--- src/rtl/pc_sequencer.sv ---
// pc_sequencer: owns the PC register and fetch counter for the single-cycle
// CPU. It advances the PC by 4, by a relative branch or to an absolute jump
// target, but only on a fetch accepted by instruction memory. It holds the PC
// while stalled and stops for good on a halt or on a misaligned redirect.
module pc_sequencer #(
    parameter int               WIDTH    = 32,
    parameter logic [WIDTH-1:0] RESET_PC = 32'h0040_0000
) (
    input  logic             CLK,
    input  logic             RST,
    input  logic             run_en,
    input  logic             stall,
    input  logic             halt_req,
    input  logic             ir_ready,
    input  logic             jmp,
    input  logic [WIDTH-1:0] jmp_target,
    input  logic             br_taken,
    input  logic [WIDTH-1:0] br_offset,
    output logic             fetch_valid,
    output logic [WIDTH-1:0] fetch_addr,
    output logic [WIDTH-1:0] PC,
    output logic [WIDTH-1:0] NPC,
    output logic [1:0]       state,
    output logic [WIDTH-1:0] fetch_count
);

    typedef enum logic [1:0] {
        IDLE = 2'd0,
        RUN  = 2'd1,
        HALT = 2'd2,
        ERR  = 2'd3
    } state_t;

    state_t           cur_state;
    state_t           next_state;
    logic [WIDTH-1:0] pc_next;
    logic [WIDTH-1:0] count_next;
    logic [WIDTH-1:0] target;
    logic             advance;
    logic             redirect;
    logic             misaligned;

    // Sequential PC is always visible; carries past the top bit are dropped.
    assign NPC        = PC + WIDTH'(4);
    assign fetch_addr = PC;
    assign state      = cur_state;

    // Next-state, fetch request and next PC/count selection.
    always_comb begin
        next_state  = cur_state;
        pc_next     = PC;
        count_next  = fetch_count;
        fetch_valid = 1'b0;
        advance     = 1'b0;
        redirect    = jmp | br_taken;
        // jmp outranks a simultaneous branch.
        target      = jmp ? jmp_target : (NPC + br_offset);
        misaligned  = redirect && (target[1:0] != 2'b00);

        case (cur_state)
            IDLE: begin
                if (run_en) begin
                    next_state = RUN;
                end
            end
            RUN: begin
                // A halt request suppresses the fetch, so it always wins over ir_ready.
                fetch_valid = !stall && !halt_req;
                advance     = fetch_valid && ir_ready;
                if (halt_req) begin
                    next_state = HALT;
                end else if (advance) begin
                    if (misaligned) begin
                        // PC and count stay put so the faulting PC is preserved.
                        next_state = ERR;
                    end else begin
                        pc_next    = redirect ? target : NPC;
                        count_next = fetch_count + WIDTH'(1);
                    end
                end
            end
            default: begin
                // HALT and ERR are terminal until reset.
                next_state = cur_state;
            end
        endcase
    end

    // State register.
    always_ff @(posedge CLK) begin
        if (RST) begin
            cur_state <= IDLE;
        end else begin
            cur_state <= next_state;
        end
    end

    // PC and accepted-fetch counter.
    always_ff @(posedge CLK) begin
        if (RST) begin
            PC          <= RESET_PC;
            fetch_count <= '0;
        end else begin
            PC          <= pc_next;
            fetch_count <= count_next;
        end
    end

endmodule
--- config.mk ---
export PLATFORM = ihp-sg13g2
export DESIGN_NAME = pc_sequencer
export DESIGN_NICKNAME = d
export VERILOG_FILES = /design/src/rtl/pc_sequencer.sv
export SDC_FILE = /design/constraint.sdc
export NUM_CORES = 1
export LEC_CHECK = 0
export BUFFER_PORTS_ARGS = -buffer_cell sg13g2_buf_2
export CORE_MARGIN = 22
export CORE_UTILIZATION = 50
export CTS_BUF_LIST = sg13g2_buf_4
export DETAILED_ROUTE_END_ITERATION = 12
export GPL_ROUTABILITY_DRIVEN = 0
export PLACE_DENSITY = 0.8
export SYNTH_ARGS = -nofsm -noshare
export SYNTH_HDL_FRONTEND = slang
export SYNTH_SLANG_ARGS = --single-unit
export TNS_END_PERCENT = 100
--- constraint.sdc ---
create_clock -name CLK -period 3 [get_ports CLK]
set_input_delay 0.45 -clock CLK [delete_from_list [all_inputs] [get_ports CLK]]
set_output_delay 0.45 -clock CLK [all_outputs]
set_load 0.05 [all_outputs]
* Yosys cells after proc, flatten, opt, wreduce, memory -nomap -nowiden
Cells that the tools add are included.
Word-level totals: register bits 66, latch bits 0, memory bits (writable) 0, bits in read-only memories 0, output and inout port bits 131, logic and storage cells 31, memories 0
Operators by class: add/subtract/negate cells 3, multipliers 0, divide/modulo/power cells 0, $lt $le $gt $ge 0, eq/ne operators 4, shifts and indexed selects 0, multiplexer cells 8, bitwise gates (word level) 3, reduce and logical (&&, ||, !) cells 10
Operators with widths (number):
- 2-to-1 mux 32 bit | 2
- adder 32 x 1 -> 32 bit (second input constant) | 1
- adder 32 x 3 -> 32 bit (second input constant) | 1
- adder 32 bit | 1
- 2-to-1 mux 2 bit | 4
- AND reduction 4 bit | 2
- inequality test 3 bit (second input constant) | 2
- one-hot mux 2 bit (2 select lines) | 1
- nonzero test 2 bit | 2
- logical AND 1 bit | 3
- == test 2 x 1 -> 1 bit (second input constant) | 1
- logical NOT 1 bit | 2
- logical NOT 2 bit | 1
- inequality test 2 bit (second input constant) | 1
- inverter 1 bit | 2
- 2-to-1 mux 1 bit | 1
- OR 1 bit | 1

* Depth between registers and ports, before layout
Gate-level depths: netlist of run 1.
word-level depth 9, depth in mapped cells 19, gate-level depth less buffers 15

* Worst setup path after synthesis of run 1
Ideal clock, no wire load.
path kind register to register, start register PC[5], end register PC[30], data arrival time 2.961 ns, setup slack -0.078 ns, cell stages (with the launch flop) 18, buffers on the path 3, period minus slack after synthesis 3.078 ns, cells stage by stage dfrbpq_1 > buf_4 > nand4_1 > buf_2 > nor4_2 > and4_1 > buf_2 > nand4_1 > nor4_2 > xor2_1 > a22oi_1 > nand3b_1 > nor2_1 > o21ai_1 > nand4_1 > mux2_1 > xnor2_1 > a21o_1
On the way: longest elaborated chain between the ends 4
Ends and longest elaborated chain:
- start: declaration | line 21 | output logic [WIDTH-1:0] PC,
- start signal: assignment | line 104 | PC <= pc_next;
- adder 32 x 3 -> 32 bit | line 44 | assign NPC = PC + WIDTH'(4);
- via NPC[28] | line 22 | output logic [WIDTH-1:0] NPC,
- adder 32 bit | line 57 | target = jmp ? jmp_target : (NPC + br_offset);
- 2-to-1 mux 32 bit | line 57
- 2-to-1 mux 32 bit | line 77 | pc_next = redirect ? target : NPC;
The timed path passes the listed nets, and every way through them passes these cells. A chain may end at the register's enable or synchronous reset.

* Worst setup path in the final report of run 1
start register PC[8], end output NPC[29]
On the way: longest elaborated chain between the ends 1
Ends and longest elaborated chain (line):
- adder 32 x 3 -> 32 bit | 44
- end: declaration | 22
No other way between the ends.

==> flow_metrics.py, run 1 <==
metrics = {
    "synth": {
        "synth_compound_area_share_pct": 17.8,
        "yosys.area.top_type_share_pct": 28.9,
        "syn-cell-area_sq_um": 11200,
        "synth-main-ff-cell": "dfrbpq_1",
        "muxShareOfSynthArea_pct": 1.47,
        "post-synth-top-area-cell": "dfrbpq_1",
        "seq_area_frac_synth_pct": 28.9,
        "synth_comb_area_leader": "simple AND/OR/NAND/NOR gates",
        "yosys.cell_count.top_type": "nor2_1",
        "ys_types": 37,
        "synthCells": 890,
        "synth-seq-cells": 66,
        "netlist_top_cells_area": "dfrbpq_1 (29%), xnor2_1 (8.0%), o21ai_1 (7.4%)",
        "synth_xor_area_share_pct": 13.1,
        "postSynthAreaPerCell_sq_um": 12.6,
        "synth_common_cells": "nor2_1 (94), o21ai_1 (92), buf_1 (88)",
        "synth_simple_gate_area_share_pct": 28.8,
        "ys_warn_count": 1,
    },
    "critical_path": {
        "path_class": "reg2out",
        "max_stage_delay_ns": 0.27,
        "critPathRequiredTime_ns": 2.55,
        "end_kind": "output port",
        "critical-path-slowest-cell": "nor4_2",
        "crit_chain": "nand4_1 > buf_1 > nor4_2 > buf_2 > and4_1 > nand4_1 > nor4_2 > nand2_1 > xnor2_1 > buf_1 > buf_2",
        "cp-start-kind": "register",
        "arrival_ns": 2.41,
        "path_max_fanout": 8,
    },
    "status": {
        "violations": "fanout limit",
        "status": "finished with violations",
    },
    "drt": {
        "wl_per_cell_um": 24.8,
        "metal3_length_mm": 12.7,
        "wl_metal4_um": 876,
        "drt-pass1-iter-count": 4,
        "drc": 0,
        "drtAntennaViolNets": 0,
        "first_iter_violations": 461,
        "wirelength_mm": 28.8,
        "wl_metal2_mm": 15.2,
        "via_count": 6667,
        "routed_via_density": 5.75,
    },
    "global_routing": {
        "grt_pass1_wl_mm": 43.1,
        "antenna_found_initial": 0,
        "grt.overflow.total": 0,
        "gr-usage-metal4_pct": 0.0850,
        "grt_max_degree": 17,
        "globalRoutemetal2Util_pct": 25.2,
        "grt_pass1_vias": 6532,
        "grt_util_metal3_pct": 16.0,
        "track_usage_pct": 10.1,
        "busiest_layer": "Metal2",
    },
    "floorplanning": {
        "floorplan.die_area_sq_um": 37500,
        "ios": 203,
        "die_w_um": 194,
        "taps": 0,
        "core_sq_um": 22000,
        "row_count": 39,
        "initial_core_util_pct": 50.9,
        "die_h_um": 194,
    },
    "place": {
        "io_buffers": 202,
        "hpwl_mm": 23.7,
        "place_area_sq_um": 13100,
    },
    "timing": {
        "hold_viol_final": 0,
        "setup_viol": 0,
        "worst_slew_pin_slew_ns": 0.290,
        "drv_slew": 0,
        "fin_skew_ns": 0.0160,
        "fmax_mhz": 349,
        "drv_fanout": 1,
        "grt_setup_unrepaired": "yes",
        "hold_slack_ns": 0.340,
        "period_minus_slack_ns": 2.86,
        "finalCritPeriodShare_pct": 95.5,
        "fin_setup_tns_ns": 0,
        "maxSlewHeadroom_pct": 88.4,
    },
    "final_layout": {
        "insertedDiodeCount": 0,
        "fin_area_sq_um": 13600,
        "fin_nets": 1219,
        "fillers": 1271,
        "syn_to_final_growth_pct": 21.2,
        "drive_above_1_share_pct": 21.1,
        "seq_area_sq_um": 3250,
        "final_util_pct": 61.7,
        "multi_input_area_sq_um": 6880,
    },
    "clock_network": {
        "path_clk_slew_ns": 0.05,
        "worstSkewPairLatency_ns": 0.29,
        "h-tree-depth": 4,
        "clockRootBuffer": "buf_4",
        "cts-buffers-inserted": 17,
        "cts.sinks": 66,
        "clockBufferDepth": 2,
        "cts_hold_repair.buffers": 0,
        "cts_tree": "built",
    },
    "job": {
        "maxCapViolations": 0,
    },
    "power": {
        "powerDensity_nw_per_um2": 142,
        "irDropWorstVdd_uv": 2820,
        "p_leak_nw": 579,
    },
    "worst_hold_path": {
        "hold_path_class": "reg2reg",
    },
}
[flip-flops by register name, summed over array words and instances (netlist names)]
name and flops:
PC 32, fetch_count 32, state 2
[critical path, delay by kind of cell (launching register included)]
kind	cells	cell delay [ns]
XOR/XNOR	1	0.22
buffers and inverters	4	0.56
flip-flops	1	0.23
AND/OR/NAND/NOR	6	1.10
[routing by layer]
layer | part of all wire (%) | up-vias
Metal4 | 3.0 | 0
Metal2 | 53 | 2996
Metal5 | 0 | -
Metal3 | 44 | 173
Metal1 | - | 3498
[cells in the final DEF, fill, tap and decap left out, drive strengths merged]
master,netlist,layout
or3,1,1
or2,12,12
nor3,18,18
nand4,22,22
and3,11,11
nand3,39,39
nand2,85,85
inv,44,59
nor4,8,8
a21oi,61,61
nor2,96,96
mux2,7,7
a221oi,19,19
buf,107,297
o21ai,92,92
nand2b,18,18
and2,24,24
mux4,1,1
or4,1,1
nor2b,6,6
a22oi,15,15
nand3b,9,9
a21o,13,13
xnor2,62,62
and4,13,13
tiehi,1,66
dfrbpq,66,66
xor2,39,39
[through the flow]
| step | std cells | total power (W) | setup slack, ns |
|---|---|---|---|
| finish | 1160 | 0.00193 | 0.136 |
| global route | 1160 | 0.00201 | -0.0348 |
| CTS | 1148 | 0.00194 | 0.0446 |
| detailed placement | 1116 | 0.00148 | 0.0209 |
| global placement | 1116 | 0.00148 | 0.0985 |
| floorplan | 955 | 0.00140 | -0.00878 |
[layout make-up]
type | count | share of cell area [%]
Timing Repair Buffer | 280 | 17.7
Sequential cell | 66 | 23.9
Inverter | 44 | 1.76
Clock buffer | 17 | 1.82
Tie cell | 66 | 3.53
Clock inverter | 15 | 0.601
Multi-Input combinational cell | 672 | 50.7
[power by group]
part           switching [W]  internal (W)
clock               0.000240      0.000221
combinational       0.000169     0.0000986
sequential        0.00000702       0.00120
total               0.000417       0.00152
[worst paths after layout]
check	start	end	slack (ns)	cells past startpoint
max reg2reg	PC[5]	PC[30]	0.17	16
min	state[1]	state[1]	0.34	2
min reg2reg	state[1]	state[1]	0.34	2
max	PC[8]	NPC[29]	0.14	11
[what timing repair did]
action,4_1_cts,5_1_grt
endpoints found under the setup margin,0,10
gates resized for setup,0,3
setup buffers,0,12
[logic make-up (layout without fill, tap and decap cells)]
logic type,after synthesis,in the layout
AOI/OAI and AO/OA,200,200
xor gates and xnor gates,101,101
buffers and inverters,151,356
DFF,66,66
muxes,8,8
other,1,66
and+or+nand+nor,363,363
No activity file was read; power rests on OpenSTA's default activity.
==> run 2: changes to the inputs <==
--- a/config.mk
+++ b/config.mk
@@ -6,6 +6,7 @@
 export NUM_CORES = 1
 export LEC_CHECK = 0
 export BUFFER_PORTS_ARGS = -buffer_cell sg13g2_buf_2
+export CORE_ASPECT_RATIO = 1.5
 export CORE_MARGIN = 22
 export CORE_UTILIZATION = 50
 export CTS_BUF_LIST = sg13g2_buf_4
==> run 2 against run 1 <==
Against the previous run:
- the run still ends with fanout limit unresolved
- via count rose by 2.0%
- non-clock buffer count rose by 6
- largest power group unchanged
- critical path type is now reg2reg
- sequential share of layout area barely moved
- clock power rose by 2%
- flip-flop and latch count did not move
- sequential power barely moved
==> flow_metrics.py, run 2 (same netlist as run 1, synthesis figures left out) <==
metrics = {
    "critical_path": {
        "cp_num_cells": 16,
        "critPathRequiredTime_ns": 3.18,
        "crit_chain": "buf_1 > nand3_1 > nor3_1 > mux2_1 > nand2_1 > a221oi_1 > o21ai_1 > nand3b_1 > nand4_1 > nand3_1 > a221oi_1 > buf_2 > nand4_1 > and4_1 > a221oi_1 > a21oi_1",
        "end_kind": "register",
        "max_stage_delay_ns": 0.27,
        "path_class": "reg2reg",
        "cp-start-kind": "register",
        "worst_path_most_repeated_cell": "a221oi_1",
        "path_max_fanout": 7,
        "crit_family": "simple AND/OR/NAND/NOR gates",
        "critical-path-slowest-cell": "nand3b_1",
        "path_buf_inv": 2,
        "r2r_cells": 16,
        "arrival_ns": 3.02,
    },
    "timing": {
        "fmax_mhz": 352,
        "setup_viol": 0,
        "setup_slack_ns": 0.160,
        "hold_viol_final": 0,
        "drv_fanout": 1,
        "maxSlewHeadroom_pct": 85.6,
        "drv_slew": 0,
        "finalCritPeriodShare_pct": 94.7,
        "period_minus_slack_ns": 2.84,
        "fin_skew_ns": 0.0167,
        "worst_slew_pin_slew_ns": 0.360,
    },
    "global_routing": {
        "gr-usage-metal4_pct": 0.0241,
        "busiest_layer": "Metal2",
        "globalRoutemetal2Util_pct": 26.8,
        "grt_max_degree": 17,
        "grt_pass1_wl_mm": 44.4,
        "grt.overflow.total": 0,
        "grt_pass1_vias": 6364,
        "grt_util_metal3_pct": 15.9,
        "antenna_found_initial": 0,
        "track_usage_pct": 10.3,
    },
    "final_layout": {
        "syn_to_final_growth_pct": 21.3,
        "layout_commonest_cell": "buf_2",
        "fillers": 1298,
        "drive_above_1_share_pct": 20.8,
        "insertedDiodeCount": 0,
        "fin_nets": 1225,
        "final_cell_mix": "buf_2 (205), nor2_1 (94), o21ai_1 (92)",
    },
    "floorplanning": {
        "taps": 0,
        "die_w_um": 166,
        "core_sq_um": 22100,
        "ios": 203,
        "initial_core_util_pct": 50.7,
        "floorplan.die_area_sq_um": 37800,
        "die_h_um": 227,
        "row_count": 48,
    },
    "job": {
        "maxCapViolations": 0,
    },
    "power": {
        "p_int_w": 0.00152,
        "clkPwrFrac_pct": 24.2,
        "powerDensity_nw_per_um2": 143,
        "irDropWorstVdd_uv": 2260,
        "p_sw_w": 0.000426,
        "p_leak_nw": 584,
        "p_comb_share_pct": 13.9,
        "total_power_w": 0.00194,
        "sw_frac_of_total_pct": 21.9,
        "seqPwrFrac_pct": 62.0,
    },
    "drt": {
        "routed_via_density": 5.84,
        "first_iter_violations": 411,
        "drc": 0,
        "wirelength_mm": 29.6,
        "via_count": 6799,
        "wl_per_cell_um": 25.4,
        "drtAntennaViolNets": 0,
        "drt-pass1-iter-count": 5,
    },
    "place": {
        "io_buffers": 202,
        "dpl_worst_slack_ns": -0.0617,
        "hpwl_mm": 24.4,
    },
    "clock_network": {
        "clockBufferDepth": 2,
        "h-tree-depth": 4,
        "cts.sinks": 66,
        "cts-buffers-inserted": 17,
        "clockRootBuffer": "buf_4",
        "cts_tree": "built",
        "worstSkewPairLatency_ns": 0.30,
        "path_clk_slew_ns": 0.05,
        "cts_hold_repair.buffers": 0,
    },
    "status": {
        "violations": "fanout limit",
        "status": "finished with violations",
    },
    "worst_hold_path": {
        "holdPathStages": 2,
        "hold_path_class": "reg2reg",
    },
}
[run 2: path summary, 6_finish.rpt]
check                              start       end  slack, ns
worst min-delay path            state[1]  state[1]       0.33
worst max-delay path               PC[4]    PC[25]       0.16
worst max register to register     PC[4]    PC[25]       0.16
worst min register to register  state[1]  state[1]       0.33
[run 2: layout make-up]
class	instances	area [sq um]	share of cell area, %
inverters	44	240	1.76
multi-input cells	672	6860	50.5
repair buffers	286	2450	18.0
clock inverters	14	76.2	0.560
clock buffers	17	247	1.81
tie cells	66	479	3.52
flip-flops and latches	66	3250	23.9
[run 2: per-stage QoR]
step | instance area (sq um) | setup TNS [ns] | hold WS, ns | cells | util (%)
3_5_place_dp | 13100 | -0.0802 | 0.323 | 1114 | 59.3
4_1_cts | 13400 | 0 | 0.314 | 1145 | 60.8
2_1_floorplan | 11700 | -0.00878 | 0.438 | 955 | -
3_3_place_gp | 13100 | -0.00355 | 0.320 | 1114 | 59.3
5_1_grt | 13600 | -0.0900 | 0.299 | 1165 | 61.5
6_report | 13600 | 0 | 0.331 | 1165 | 61.5
[run 2: repair_timing]
item,in CTS,in global routing
gates resized for setup,0,1
setup buffers,0,20
endpoints found under the setup margin,0,13
[run 2: power groups by stage]
| stage | clock network, W | registers (W) | logic [W] |
|---|---|---|---|
| final | 0.000469 | 0.00120 | 0.000269 |
| after global routing | 0.000520 | 0.00120 | 0.000295 |
| after CTS | 0.000481 | 0.00120 | 0.000264 |
| after detailed placement | 0 | 0.00122 | 0.000263 |
| after global placement | 0 | 0.00122 | 0.000259 |
| after floorplan | 0 | 0.00123 | 0.000166 |
[run 2: metal layers]
| metal | routed length [um] | vias up |
|---|---|---|
| Metal1 | - | 3512 |
| Metal4 | 1150 | 0 |
| Metal5 | 0 | - |
| Metal3 | 13200 | 232 |
| Metal2 | 15300 | 3055 |
[run 2: worst register-to-register path: stages, from the launching register on]
cell	delay (ns)
dfrbpq_2	0.22
buf_1	0.14
nand3_1	0.18
nor3_1	0.20
mux2_1	0.23
nand2_1	0.06
a221oi_1	0.11
o21ai_1	0.24
nand3b_1	0.27
nand4_1	0.13
nand3_1	0.21
a221oi_1	0.18
buf_2	0.13
nand4_1	0.13
and4_1	0.13
a221oi_1	0.09
a21oi_1	0.08
==> run 3: changes to the inputs <==
--- a/config.mk
+++ b/config.mk
@@ -8,11 +8,11 @@
 export BUFFER_PORTS_ARGS = -buffer_cell sg13g2_buf_2
 export CORE_ASPECT_RATIO = 1.5
 export CORE_MARGIN = 22
-export CORE_UTILIZATION = 50
+export CORE_UTILIZATION = 45
 export CTS_BUF_LIST = sg13g2_buf_4
 export DETAILED_ROUTE_END_ITERATION = 12
 export GPL_ROUTABILITY_DRIVEN = 0
-export PLACE_DENSITY = 0.8
+export PLACE_DENSITY = 0.73
 export SYNTH_ARGS = -nofsm -noshare
 export SYNTH_HDL_FRONTEND = slang
 export SYNTH_SLANG_ARGS = --single-unit
==> run 3 against run 2 <==
Against the previous run:
- the run still ends with fanout limit unresolved
- global-route usage shrank 0.56 points
- sequential share of layout area shrank 0.076 points
- hold slack is essentially flat
- largest power group unchanged
- largest cell class unchanged
- highest routed layer unchanged
==> flow_metrics.py, run 3 (same netlist as run 1, synthesis figures left out) <==
metrics = {
    "critical_path": {
        "end_kind": "register",
        "max_stage_delay_ns": 0.28,
        "critical-path-slowest-cell": "dfrbpq_1",
        "arrival_ns": 3.03,
        "crit_chain": "nand4_1 > buf_2 > buf_1 > nor2_1 > a221oi_1 > a21oi_1 > nand3_1 > o21ai_1 > nand3b_1 > buf_1 > nand4_1 > and4_1 > o21ai_1 > nand4_1 > mux2_1 > xnor2_1 > a21o_1",
        "path_max_fanout": 6,
        "critPathRequiredTime_ns": 3.18,
        "path_class": "reg2reg",
        "worst_path_most_repeated_cell": "nand4_1",
        "cp-start-kind": "register",
    },
    "power": {
        "p_leak_nw": 710,
        "total_power_w": 0.00195,
        "sw_frac_of_total_pct": 22.1,
        "powerDensity_nw_per_um2": 143,
        "p_sw_w": 0.000430,
        "seqPwrFrac_pct": 61.8,
        "irDropWorstVdd_uv": 8120,
        "clkPwrFrac_pct": 24.3,
        "p_comb_share_pct": 13.9,
        "p_int_w": 0.00152,
    },
    "floorplanning": {
        "die_h_um": 237,
        "floorplan.die_area_sq_um": 41000,
        "core_sq_um": 24300,
        "ios": 203,
        "die_w_um": 173,
        "taps": 0,
        "initial_core_util_pct": 46.1,
        "row_count": 50,
    },
    "final_layout": {
        "final_cell_mix": "buf_2 (208), nor2_1 (94), o21ai_1 (92)",
        "layout_commonest_cell": "buf_2",
        "fin_area_sq_um": 13600,
        "drive_above_1_share_pct": 21.3,
        "seq_area_sq_um": 3250,
        "multi_input_area_sq_um": 6880,
        "fin_nets": 1227,
        "fillers": 1510,
        "layout.cells.non_filler": 1167,
        "syn_to_final_growth_pct": 21.8,
        "insertedDiodeCount": 0,
    },
    "timing": {
        "fin_skew_ns": 0.0112,
        "hold_slack_ns": 0.332,
        "period_minus_slack_ns": 2.85,
        "hold_viol_final": 0,
        "drv_slew": 0,
        "fmax_mhz": 351,
        "fin_setup_tns_ns": 0,
        "setup_viol": 0,
        "worst_slew_pin_slew_ns": 0.249,
        "maxSlewHeadroom_pct": 90.1,
        "finalCritPeriodShare_pct": 95.0,
        "drv_fanout": 1,
    },
    "global_routing": {
        "grt.overflow.total": 0,
        "grt_pass1_wl_mm": 45.2,
        "antenna_found_initial": 0,
        "grt_max_degree": 17,
        "track_usage_pct": 9.79,
        "grt_pass1_vias": 6511,
    },
    "status": {
        "status": "finished with violations",
        "violations": "fanout limit",
    },
    "clock_network": {
        "path_clk_slew_ns": 0.05,
        "clockBufferDepth": 2,
        "cts.sinks": 66,
        "clockRootBuffer": "buf_4",
        "cts_tree": "built",
        "cts_hold_repair.buffers": 0,
        "cts-buffers-inserted": 17,
        "h-tree-depth": 4,
        "worstSkewPairLatency_ns": 0.30,
    },
    "drt": {
        "via_count": 6623,
        "routed_via_density": 5.68,
        "drtAntennaViolNets": 0,
        "highest_layer": "Metal4",
        "drt-pass1-iter-count": 4,
        "wl_per_cell_um": 25.7,
        "metal3_length_mm": 12.9,
        "first_iter_violations": 473,
        "wl_metal2_mm": 15.9,
        "wirelength_mm": 30.0,
        "drc": 0,
        "wl_metal4_mm": 1.23,
    },
    "place": {
        "dp_cells": 1118,
        "io_buffers": 202,
        "hpwl_mm": 24.8,
        "place_area_sq_um": 13100,
    },
    "worst_hold_path": {
        "hold_path_class": "in2reg",
    },
    "job": {
        "maxCapViolations": 0,
    },
}
-- run 3: critical path, delay by kind of cell, from the launching register on --
kind	cells	cell delay, ns
flops	1	0.28
mux	1	0.19
xor+xnor	1	0.09
buf+inv	3	0.38
compound gates	5	0.65
simple gates	7	1.13
-- run 3: layer usage --
metal   track usage [%]  up-vias
Metal5                0        -
Metal4            0.261        0
Metal1                -     3509
Metal3             14.5      193
Metal2             26.0     2921
-- run 3: final timing paths --
path | start | slack [ns] | cells after the start | end
min reg2reg | fetch_count[19] | 0.34 | 2 | fetch_count[19]
min | halt_req | 0.33 | 2 | state[0]
max reg2reg | PC[9] | 0.15 | 17 | PC[30]
max | PC[9] | 0.15 | 17 | PC[30]
-- run 3: power groups by stage --
| stage | logic, W | registers [W] | clock network, W |
|---|---|---|---|
| floorplan | 0.000166 | 0.00123 | 0 |
| global placement | 0.000262 | 0.00122 | 0 |
| CTS | 0.000266 | 0.00120 | 0.000489 |
| finish | 0.000270 | 0.00120 | 0.000474 |
| detailed placement | 0.000265 | 0.00122 | 0 |
| global route | 0.000297 | 0.00120 | 0.000530 |
-- run 3: cell type report --
| cell class | count | area share [%] |
|---|---|---|
| clock buffers | 17 | 1.81 |
| clock inverters | 14 | 0.558 |
| inverters | 44 | 1.75 |
| multi-input cells | 672 | 50.4 |
| flip-flops and latches | 66 | 23.8 |
| tie cells | 66 | 3.51 |
| repair buffers | 288 | 18.1 |
-- run 3: repair_timing --
item	in CTS	in global routing
resized for setup	0	4
hold endpoints to repair	0	0
endpoints found under the setup margin	0	12
setup buffers	0	18
-- run 3: metrics by stage --
stage          utilization, %  setup WS (ns)
2_1_floorplan               -       -0.00878
3_3_place_gp             54.1          0.124
3_5_place_dp             54.1         0.0684
4_1_cts                  55.4         0.0824
5_1_grt                  56.1        -0.0185
6_report                 56.1          0.150
